## config.mk

```make
export PLATFORM = asap7
export DESIGN_NAME = fb_scan_read_requester
export DESIGN_NICKNAME = d
export VERILOG_FILES = /design/src/rtl/fb_axi_pkg.sv /design/src/rtl/fb_credit_counter.sv /design/src/rtl/fb_scan_read_requester.sv
export SDC_FILE = /design/constraint.sdc
export NUM_CORES = 1
export LEC_CHECK = 0
export BUFFER_PORTS_ARGS = -buffer_cell BUFx2_ASAP7_75t_R
export CORE_MARGIN = 0.5
export CORE_UTILIZATION = 41
export CORNER = TC
export CTS_BUF_LIST = BUFx4_ASAP7_75t_R BUFx8_ASAP7_75t_R
export CTS_CLUSTER_SIZE = 20
export DETAILED_ROUTE_END_ITERATION = 16
export HOLD_SLACK_MARGIN = 5.0
export PLACE_DENSITY_LB_ADDON = 0.1
export SLEW_MARGIN = 25
export SYNTH_ARGS = -nofsm -noshare
export SYNTH_HDL_FRONTEND = slang
export SYNTH_SLANG_ARGS = --single-unit
```

## constraint.sdc

```tcl
# times in ps, capacitances in fF
create_clock -name clk -period 504 [get_ports clk]
set_clock_uncertainty 15 [all_clocks]
set_input_delay 0 -clock clk [delete_from_list [all_inputs] [get_ports clk]]
set_output_delay 0 -clock clk [all_outputs]
set_load 2 [all_outputs]
```

## src/rtl/fb_axi_pkg.sv

```systemverilog
// fb_axi_pkg: shared AXI constants, scan FSM states and beat-size helper for the framebuffer fetch path
package fb_axi_pkg;
    localparam logic [1:0] AXI_BURST_INCR  = 2'b01;
    localparam logic [1:0] AXI_LOCK_NORMAL = 2'b00;

    typedef enum logic [1:0] {
        ST_IDLE,
        ST_ISSUE,
        ST_DRAIN
    } scan_state_t;

    function automatic logic [2:0] beat_size(input int unsigned bytes);
        beat_size = 3'd0;
        for (int i = 0; i < 8; i++)
            if (bytes == (32'd1 << i)) beat_size = 3'(i);
    endfunction
endpackage

```

## src/rtl/fb_credit_counter.sv

```systemverilog
// fb_credit_counter: saturating outstanding-burst counter; simultaneous inc/dec cancel, dec at zero is ignored
module fb_credit_counter #(
    parameter int unsigned MAX = 4,
    localparam int W = $clog2(MAX + 1)
) (
    input  logic         clk,
    input  logic         resetn,
    input  logic         i_inc,
    input  logic         i_dec,
    output logic [W-1:0] o_count,
    output logic [W-1:0] o_count_next
);
    localparam logic [W-1:0] LIMIT = W'(MAX);
    localparam logic [W-1:0] ONE   = W'(1);

    logic [W-1:0] r_count;
    logic         w_inc;
    logic         w_dec;

    assign w_dec   = i_dec & (r_count != '0);
    assign w_inc   = i_inc & ((r_count != LIMIT) | w_dec);
    assign o_count = r_count;

    // Next count: a matched inc/dec pair leaves the count alone
    always_comb
        o_count_next = (w_inc & ~w_dec) ? r_count + ONE :
                       (w_dec & ~w_inc) ? r_count - ONE : r_count;

    // Credit register
    always_ff @(posedge clk)
        r_count <= !resetn ? '0 : o_count_next;
endmodule

```

## src/rtl/fb_scan_read_requester.sv

```systemverilog
// fb_scan_read_requester: issues the AR burst stream that fetches one framebuffer frame, credit-limited
module fb_scan_read_requester
    import fb_axi_pkg::*;
#(
    parameter logic [31:0] ADDR_BASE       = 32'h0000_0000,
    parameter int unsigned LINE_STRIDE     = 4096,
    parameter int unsigned LINE_BURSTS     = 8,
    parameter int unsigned V_LINES         = 720,
    parameter int unsigned BURST_LEN       = 16,
    parameter int unsigned BEAT_BYTES      = 16,
    parameter int unsigned MAX_OUTSTANDING = 4,
    parameter logic [7:0]  ARID            = 8'h01
) (
    input  logic        clk,
    input  logic        resetn,
    input  logic        frame_start,
    input  logic        r_last_done,
    output logic        busy,
    output logic        frame_done,
    output logic        frame_overrun,
    output logic [7:0]  axi_arid,
    output logic [31:0] axi_araddr,
    output logic [7:0]  axi_arlen,
    output logic [2:0]  axi_arsize,
    output logic [1:0]  axi_arburst,
    output logic [1:0]  axi_arlock,
    output logic        axi_arvalid,
    input  logic        axi_arready
);
    localparam int          BW          = (LINE_BURSTS > 1) ? $clog2(LINE_BURSTS) : 1;
    localparam int          LW          = (V_LINES > 1) ? $clog2(V_LINES) : 1;
    localparam int          CW          = $clog2(MAX_OUTSTANDING + 1);
    localparam int unsigned LINE_BYTES  = LINE_BURSTS * BURST_LEN * BEAT_BYTES;
    localparam int unsigned BASE_U      = ADDR_BASE;
    localparam logic [31:0] BURST_BYTES = 32'(BURST_LEN * BEAT_BYTES);
    localparam logic [31:0] STRIDE      = 32'(LINE_STRIDE);
    localparam logic [BW-1:0] LAST_BURST = BW'(LINE_BURSTS - 1);
    localparam logic [LW-1:0] LAST_LINE  = LW'(V_LINES - 1);
    localparam logic [BW-1:0] B_ONE      = BW'(1);
    localparam logic [LW-1:0] L_ONE      = LW'(1);
    localparam logic [CW-1:0] CREDITS    = CW'(MAX_OUTSTANDING);

    if (LINE_BYTES > LINE_STRIDE) begin : g_bad_stride
        $error("fb_scan_read_requester: a line of bursts does not fit in LINE_STRIDE");
    end
    if (!(((4096 % LINE_STRIDE) == 0 && (BASE_U % LINE_STRIDE) + LINE_BYTES <= LINE_STRIDE) ||
          ((LINE_STRIDE % 4096) == 0 && (BASE_U % 4096) + LINE_BYTES <= 4096))) begin : g_bad_4k
        $error("fb_scan_read_requester: burst addresses could cross a 4 KB boundary");
    end

    scan_state_t   r_state, w_state;
    logic [31:0]   r_line_addr, w_line_addr;
    logic [31:0]   r_araddr, w_araddr;
    logic [BW-1:0] r_burst, w_burst;
    logic [LW-1:0] r_line, w_line;
    logic          r_arvalid, w_arvalid;
    logic          r_done, w_done;
    logic          r_overrun, w_overrun;
    logic          w_hs;
    logic [CW-1:0] w_count, w_count_next;

    assign w_hs = r_arvalid & axi_arready;

    fb_credit_counter #(.MAX(MAX_OUTSTANDING)) u_credit (
        .clk          (clk),
        .resetn       (resetn),
        .i_inc        (w_hs),
        .i_dec        (r_last_done),
        .o_count      (w_count),
        .o_count_next (w_count_next)
    );

    // Next-state: walk bursts within a line, lines within the frame, then wait for all credits back
    always_comb begin
        w_state     = r_state;
        w_line_addr = r_line_addr;
        w_araddr    = r_araddr;
        w_burst     = r_burst;
        w_line      = r_line;
        w_done      = 1'b0;
        w_overrun   = frame_start & (r_state != ST_IDLE);
        case (r_state)
            ST_IDLE: if (frame_start) begin
                w_state     = ST_ISSUE;
                w_line_addr = ADDR_BASE;
                w_araddr    = ADDR_BASE;
                w_burst     = '0;
                w_line      = '0;
            end
            ST_ISSUE: if (w_hs) begin
                if (r_burst != LAST_BURST) begin
                    w_burst  = r_burst + B_ONE;
                    w_araddr = r_araddr + BURST_BYTES;
                end else if (r_line != LAST_LINE) begin
                    w_burst     = '0;
                    w_line      = r_line + L_ONE;
                    w_line_addr = r_line_addr + STRIDE;
                    w_araddr    = r_line_addr + STRIDE;
                end else begin
                    w_state = ST_DRAIN;
                end
            end
            ST_DRAIN: if (w_count == '0) begin
                w_state = ST_IDLE;
                w_done  = 1'b1;
            end
            default: w_state = ST_IDLE;
        endcase
        // A pending request is held regardless of credits; a new one needs a free credit
        w_arvalid = (r_state == ST_IDLE) ? frame_start :
                    (w_state == ST_ISSUE) & ((r_arvalid & ~w_hs) | (w_count_next < CREDITS));
    end

    // State and output registers
    always_ff @(posedge clk) begin
        if (!resetn) begin
            r_state     <= ST_IDLE;
            r_line_addr <= ADDR_BASE;
            r_araddr    <= ADDR_BASE;
            r_burst     <= '0;
            r_line      <= '0;
            r_arvalid   <= 1'b0;
            r_done      <= 1'b0;
            r_overrun   <= 1'b0;
        end else begin
            r_state     <= w_state;
            r_line_addr <= w_line_addr;
            r_araddr    <= w_araddr;
            r_burst     <= w_burst;
            r_line      <= w_line;
            r_arvalid   <= w_arvalid;
            r_done      <= w_done;
            r_overrun   <= w_overrun;
        end
    end

    assign busy          = (r_state != ST_IDLE);
    assign frame_done    = r_done;
    assign frame_overrun = r_overrun;
    assign axi_arvalid   = r_arvalid;
    assign axi_araddr    = r_araddr;
    assign axi_arid      = ARID;
    assign axi_arlen     = 8'(BURST_LEN - 1);
    assign axi_arsize    = beat_size(BEAT_BYTES);
    assign axi_arburst   = AXI_BURST_INCR;
    assign axi_arlock    = AXI_LOCK_NORMAL;
endmodule
```

==> impl_results.md, run 1 <==
* Outcome: finished clean
* Slowest cell on the critical path: OR4x1
* M4 wire len at between 80 and 90 um
* Comb power frac at 11.4%
* CTS Buffer Depth at 2
* Final WL at 1164 um
* Worst path top cell family by delay: simple AND/OR/NAND/NOR gates
* Main synth FF type: DFFHQNx1
* Int Power at 233.8 uW
* List of most frequent post-synthesis cells: 66 x DFFHQNx1, 48 x BUFx2, 46 x INVx1
* Vias in the first global route at 3725
* Area after DPL at 60.01 sq um
* WP buf/inv at 0
* Reg-to-Reg Start: axi_araddr[10]
* Yosys cell types at 28
* Post-Synthesis Cell Area at 56.99 sq um
* Core area at 136.0 sq um
* CP Max Fanout at 8
* Worst setup margin at between 90 and 100 ps
* Max frequency at ~2500 MHz
* Register area share after synthesis at between 30% and 40%
* Total Power at 314.2 uW
* ANT cells at 0
* Slew @ Worst Pin at 146.2 ps
* Crit share post-route at between 80 and 90%
* Final Hold Fails at 0
* Final setup vio count at 0
* Max Cap Viol at 0
* Sw frac at 25.55%
* Finished Cell Area at 62.65 sq um
* Via Count at 4243
* Post-synthesis xor/xnor area fraction at 6.779%
* Unrepaired setup endpoints after global routing: false
* Hpwl dp at 801.4 um
* Synthesized area per cell at 0.1200 sq um
* Final #Nets at 518
* CP Capture Type: flip-flop
* FF/Latch Area at 19.25 sq um
* Num Clock Sinks at 66
* Reg2reg setup slack at ~100 ps
* Skew-Pair Late Insertion Delay at 63 ps
* H-Tree Depth at 3
* Wirelength per Cell at 1.927 um
* Router iterations before antenna repair at 3
* Seq cells post-synth at 66
* 1st-iter DRT viols at between 60 and 70
* Die width at 12.79 um
* Placed cell count at 576
* M3 WL at about 520 um
* Reg-to-reg endpoint: axi_araddr[27]
* TritonCTS Buffers at 9
* Layout cell share with drive strength beyond 1 at 32.63%
* Worst vdd ir at 1.687 mV
* Largest area contributor in the netlist: DFFHQNx1
* Complex-gate fraction of the synthesized area at approximately a quarter
* Clock-pin slew on the worst setup and hold paths at around 22 ps
* Kind of critical path: reg -> reg
* Setup crit start kind: flip-flop
* Adder-cell share of the synthesized area at 0%
* Fill count at 710
* WP data required at approximately 550 ps
* Worst r2r path cells at 7
* Clock group share of total power at between 30% and 40%
* DIE AREA at about 160 sq um
* Largest family of logic cells by synthesized area: simple AND/OR/NAND/NOR gates
* Placer Congestion at 0.5429
* DRC at 0
* CTS Root Cell: BUFx4
* Die Y at 12.79 um
* Worst path depth at 7
* CP cell instances: OR5x1, OR4x1, OR5x1, OR3x1, XNOR2x1, OA21x2, AO32x1
* Initial core utilization at 41.89%
* Final ANT Viol Nets at 0
* Simple-gate area share of the yosys netlist at 25.35%
* Most used cell along the critical path: OR5x1
* Final Non-Filler Cells at 604
* End of the worst hold path: u_credit.o_count[0]
* Ys Warns at 1
* Area growth syn-to-layout at 9.926%
* Hold Startpoint: r_last_done
* Hold crit path type: in -> reg
* WHS at between 7 and 8 ps
* Switch Pwr at 80.28 uW
* Rows at 43
* Grt total ovfl at 0
* Multi-input logic area at 31.97 sq um
* Cells after Synth at 475
* Leakage at 59.85 nW
* Setup bufs post-CTS at 0
* TritonCTS clock tree: done
* Final min period at 404.3 ps
* Power density over the cells at 5015 mW/mm^2
* I/O pin cnt at 64
* Global-route wire length before repair at about 1800 um
* Max-slew violations at 0
* Wire length on M2 at 519 um
* Port bufs at 40
* Core Util, Final at 46.05%
* Async SR Flop Fraction at 0%
* Synth area leaders: DFFHQNx1 34%, BUFx2 6.1%, AO21x1 5.8%, OR3x1 5.5%, OAI21x1 4.5%
* Post-route setup TNS at 0 ps
* Synth top area share at 33.77%
* Arrival @ worst endpoint at 447 ps
* Slew HR at 54.32%
* Hold Crit Depth at 6
* Place WS at 101.7 ps
* CP peak stage delay at 69 ps
* Sequential share of power at 51.9%
* Most instantiated library cell after synthesis: DFFHQNx1
* GRT Resource Usage Total at 8.835%
* Largest net degree at the start of global routing at 42
* Vias per Instance at 7.025
worst reg2reg max path: cells and delay by family (launching register included):
kind | cells | stage delay, ps
flip-flops | 1 | 67
AO/OA/AOI/OAI | 2 | 53
XOR/XNOR | 1 | 22
AND/OR/NAND/NOR | 4 | 243
routing by layer:
metal	track usage [%]	part of all wire, %
M6	0	0
M2	22.63	45
M3	15.56	45
M4	2.056	7.3
M7	0	0
M5	3.274	3.1
area by class of cell:
| class | count | area share, % |
|---|---|---|
| Clock inverter | 2 | 0.1862 |
| Clock buffer | 14 | 2.630 |
| Timing Repair Buffer | 56 | 6.609 |
| Sequential cell | 66 | 30.72 |
| Inverter | 46 | 3.212 |
| Tie cell | 23 | 1.606 |
| Multi-Input combinational cell | 311 | 51.04 |
| Tap cell | 86 | 4.003 |
placed cells by master, fill, tap and decap left out, types with 4 or more instances in the layout:
cell type / count
AO32x1: 14
OR3x1: 36
OA21x2: 23
INVx1: 46
OR4x1: 12
BUFx3: 4
AND3x1: 27
AND4x1: 4
OR2x2: 11
OAI21x1: 22
XNOR2x2: 15
OAI22x1: 5
AOI21x1: 7
BUFx4: 11
AO21x1: 38
OA211x2: 12
AND2x2: 28
DFFHQNx1: 66
NOR2x1: 13
AO221x1: 4
TIEHIx1: 7
BUFx2: 52
OR5x1: 5
NAND2x1: 23
TIELOx1: 16
XOR2x2: 8
how the worst max path moves through the flow:
stage | start | endpoint | slack [ps]
3_3_place_gp | r_line_addr[12] | axi_araddr[31] | 107
2_1_floorplan | axi_araddr[10] | axi_araddr[27] | 127
5_1_grt | axi_araddr[10] | axi_araddr[27] | 89
6_report | axi_araddr[10] | axi_araddr[27] | 100
3_5_place_dp | r_line_addr[12] | axi_araddr[31] | 102
4_1_cts | axi_araddr[10] | axi_araddr[27] | 101
repair_timing:
action	in CTS	in global routing
endpoints found under the hold margin	16	0
hold buffers	12	0
gates resized for setup	0	0
kinds of logic (layout without fill, tap and decap cells):
logic type | Yosys count | after routing
compound gates | 127 | 127
xor+xnor | 24 | 24
buf+inv | 96 | 118
flops | 66 | 66
other cells | 2 | 23
simple gates | 160 | 160
state kept, by name, summed over array words and instances (netlist names):
| signal | count |
|---|---|
| axi_araddr | 25 |
| r_line_addr | 20 |
| r_line | 10 |
| r_burst | 3 |
| u_credit.o_count | 3 |
| r_state | 2 |
| axi_arvalid | 1 |
| frame_done | 1 |
| frame_overrun | 1 |
power groups by stage:
stage               clock [mW]  sequential, mW  combinational (mW)
floorplan                    0           0.169              0.0329
global placement             0           0.169              0.0341
detailed placement           0           0.169              0.0341
CTS                      0.118           0.163              0.0357
global route             0.123           0.163              0.0375
finish                   0.116           0.163              0.0357
Power figures use the tool's default switching activity.
==> run 2: changes to the inputs <==
Clock period 504 ps to 420 ps, I/O delays scaled along.
==> run 2 against run 1 <==
  * Utilization rose by 0.59 points
  * Critical path type unchanged
  * Sequential power increased by 20%
  * Register-to-register slack got worse by 63 ps
  * Power rose by 15%
  * Routed wire length increased by 1.5%
  * Critical path depth unchanged
  * Critical endpoint unchanged
  * Combinational power grew 28%
==> impl_results.md, run 2 (same netlist as run 1, synthesis figures left out) <==
* Most used cell along the critical path: OR5x1
* Finished Cell Area at between 60 and 70 sq um
* I/O pin cnt at 64
* Leakage at 61.07 nW
* CTS Buffer Depth at 2
* Worst setup margin at 36.57 ps
* WHS at 20.27 ps
* Final Hold Fails at 0
* Fill count at 737
* Vias in the first global route at 3836
* Outcome: finished clean
* Post-CTS sizing at 0
* Num Clock Sinks at 66
* CP cell instances: OR5x1, OR4x1, OR5x1, OR3x1, XNOR2x1, OA21x2, AO32x1
* Vias per Instance at 6.934
* DRC at 0
* Final ANT Viol Nets at 0
* Placer Congestion at 0.5465
* Setup crit start kind: flip-flop
* ANT cells at 0
* Placed cell count at 583
* Final WL at 1182 um
* Grt total ovfl at 0
* Crit share post-route at 91.29%
* Unrepaired setup endpoints after global routing: false
* Area after DPL at 60.68 sq um
* Hold crit path type: in -> reg
* Skew-Pair Late Insertion Delay at 64 ps
* WP data required at 464 ps
* Slowest cell on the critical path: DFFHQNx1
* Multi-input logic area at 31.97 sq um
* Core area at 136.0 sq um
* Slew HR at ~58%
* Largest register FFs at 25
* H-Tree Depth at 3
* Die width at roughly 13 um
* Final #Nets at 531
* Clock-pin slew on the worst setup and hold paths at 25 ps
* CP peak stage delay at 71 ps
* Global-route wire length before repair at 1869 um
* Max-slew violations at 0
* CP Max Fanout at 6
* 1st-iter DRT viols at 103
* Final setup vio count at 0
* Port bufs at 40
* Most common cell after layout, fill and taps aside: DFFHQNx1
* Rows at 43
* Die Y at 12.79 um
* TritonCTS Buffers at 9
* Core Util, Final at 46.64%
* GRT Resource Usage Total at 9.109%
* TritonCTS clock tree: done
* Final min period at 383.4 ps
* Wirelength per Cell at 1.916 um
* Max frequency at roughly 2600 MHz
* Initial core utilization at 41.89%
* Layout cell share with drive strength beyond 1 at 34.27%
* Router iterations before antenna repair at 4
* Largest net degree at the start of global routing at 41
* CTS Root Cell: BUFx4
* DIE AREA at 163.6 sq um
* Most frequent cells in the layout: 66 x DFFHQNx1, 58 x BUFx2, 46 x INVx1
* Via Count at about 4300
* Slew @ Worst Pin at ~130 ps
* Arrival @ worst endpoint at 428 ps
* Max Cap Viol at 0
* Final Non-Filler Cells at 617
* Place WS at 43.60 ps
* Total Power at 360.7 uW
* Setup bufs post-CTS at 0
* FF/Latch Area at 19.25 sq um
* Area growth syn-to-layout at 11.33%
* Hpwl dp at 838 um
* Power density over the cells at between 5000 and 6000 mW/mm^2
* CP Capture Type: flip-flop
* Post-route setup TNS at 0 ps
* Worst vdd ir at 2.078 mV
* Kind of critical path: reg -> reg
==> run 2: cell count changes in the layout (fill, tap and decap cells not counted), sizes merged <==
cell	before	now
BUF	70	78
INV	48	53
==> run 2: repair_timing <==
item,in CTS,in global routing
hold buffers,18,0
endpoints found under the hold margin,38,0
endpoints found under the setup margin,0,0
==> run 2: area by class of cell <==
cell class	count	area share [%]
Clock buffer	9	1.448
Clock inverter	7	0.8502
Inverter	46	3.171
Multi-Input combinational cell	311	50.39
Sequential cell	66	30.33
Tap cell	86	3.952
Tie cell	23	1.585
Timing Repair Buffer	69	8.272
==> run 2: path summary, 6_finish.rpt <==
kind                 start         endpoint  slack (ps)  cells past startpoint
max reg2reg  axi_araddr[8]   axi_araddr[27]          37                      7
max          axi_araddr[8]   axi_araddr[27]          37                      7
min reg2reg  axi_araddr[6]    axi_araddr[6]          41                      1
min                 resetn  r_line_addr[20]          20                      7
==> run 2: layer usage <==
layer / up-vias / routed length (um) / global-route usage [%] / share of wire (%)
M4: 50 / 83 / 2.105 / 7.0
M1: 1700 / - / - / -
M7: - / 0 / 0 / 0
M3: 231 / 520 / 16.09 / 44
M5: 0 / 42 / 3.862 / 3.6
M6: 0 / 0 / 0 / 0
M2: 2297 / 535 / 22.83 / 45
==> run 2: worst max-delay path, delay by kind of cell (launching register included) <==
kind / cells / cell delay [ps]
AO/OA/AOI/OAI: 2 / 53
AND/OR/NAND/NOR: 4 / 215
XOR/XNOR: 1 / 22
flip-flops: 1 / 71
==> run 2: power by group <==
part	switching, mW	total [mW]	internal (mW)	leakage [nW]
clock	0.0744	0.120	0.0455	1.66
combinational	0.0252	0.0458	0.0206	44.9
sequential	0.00479	0.195	0.190	14.5
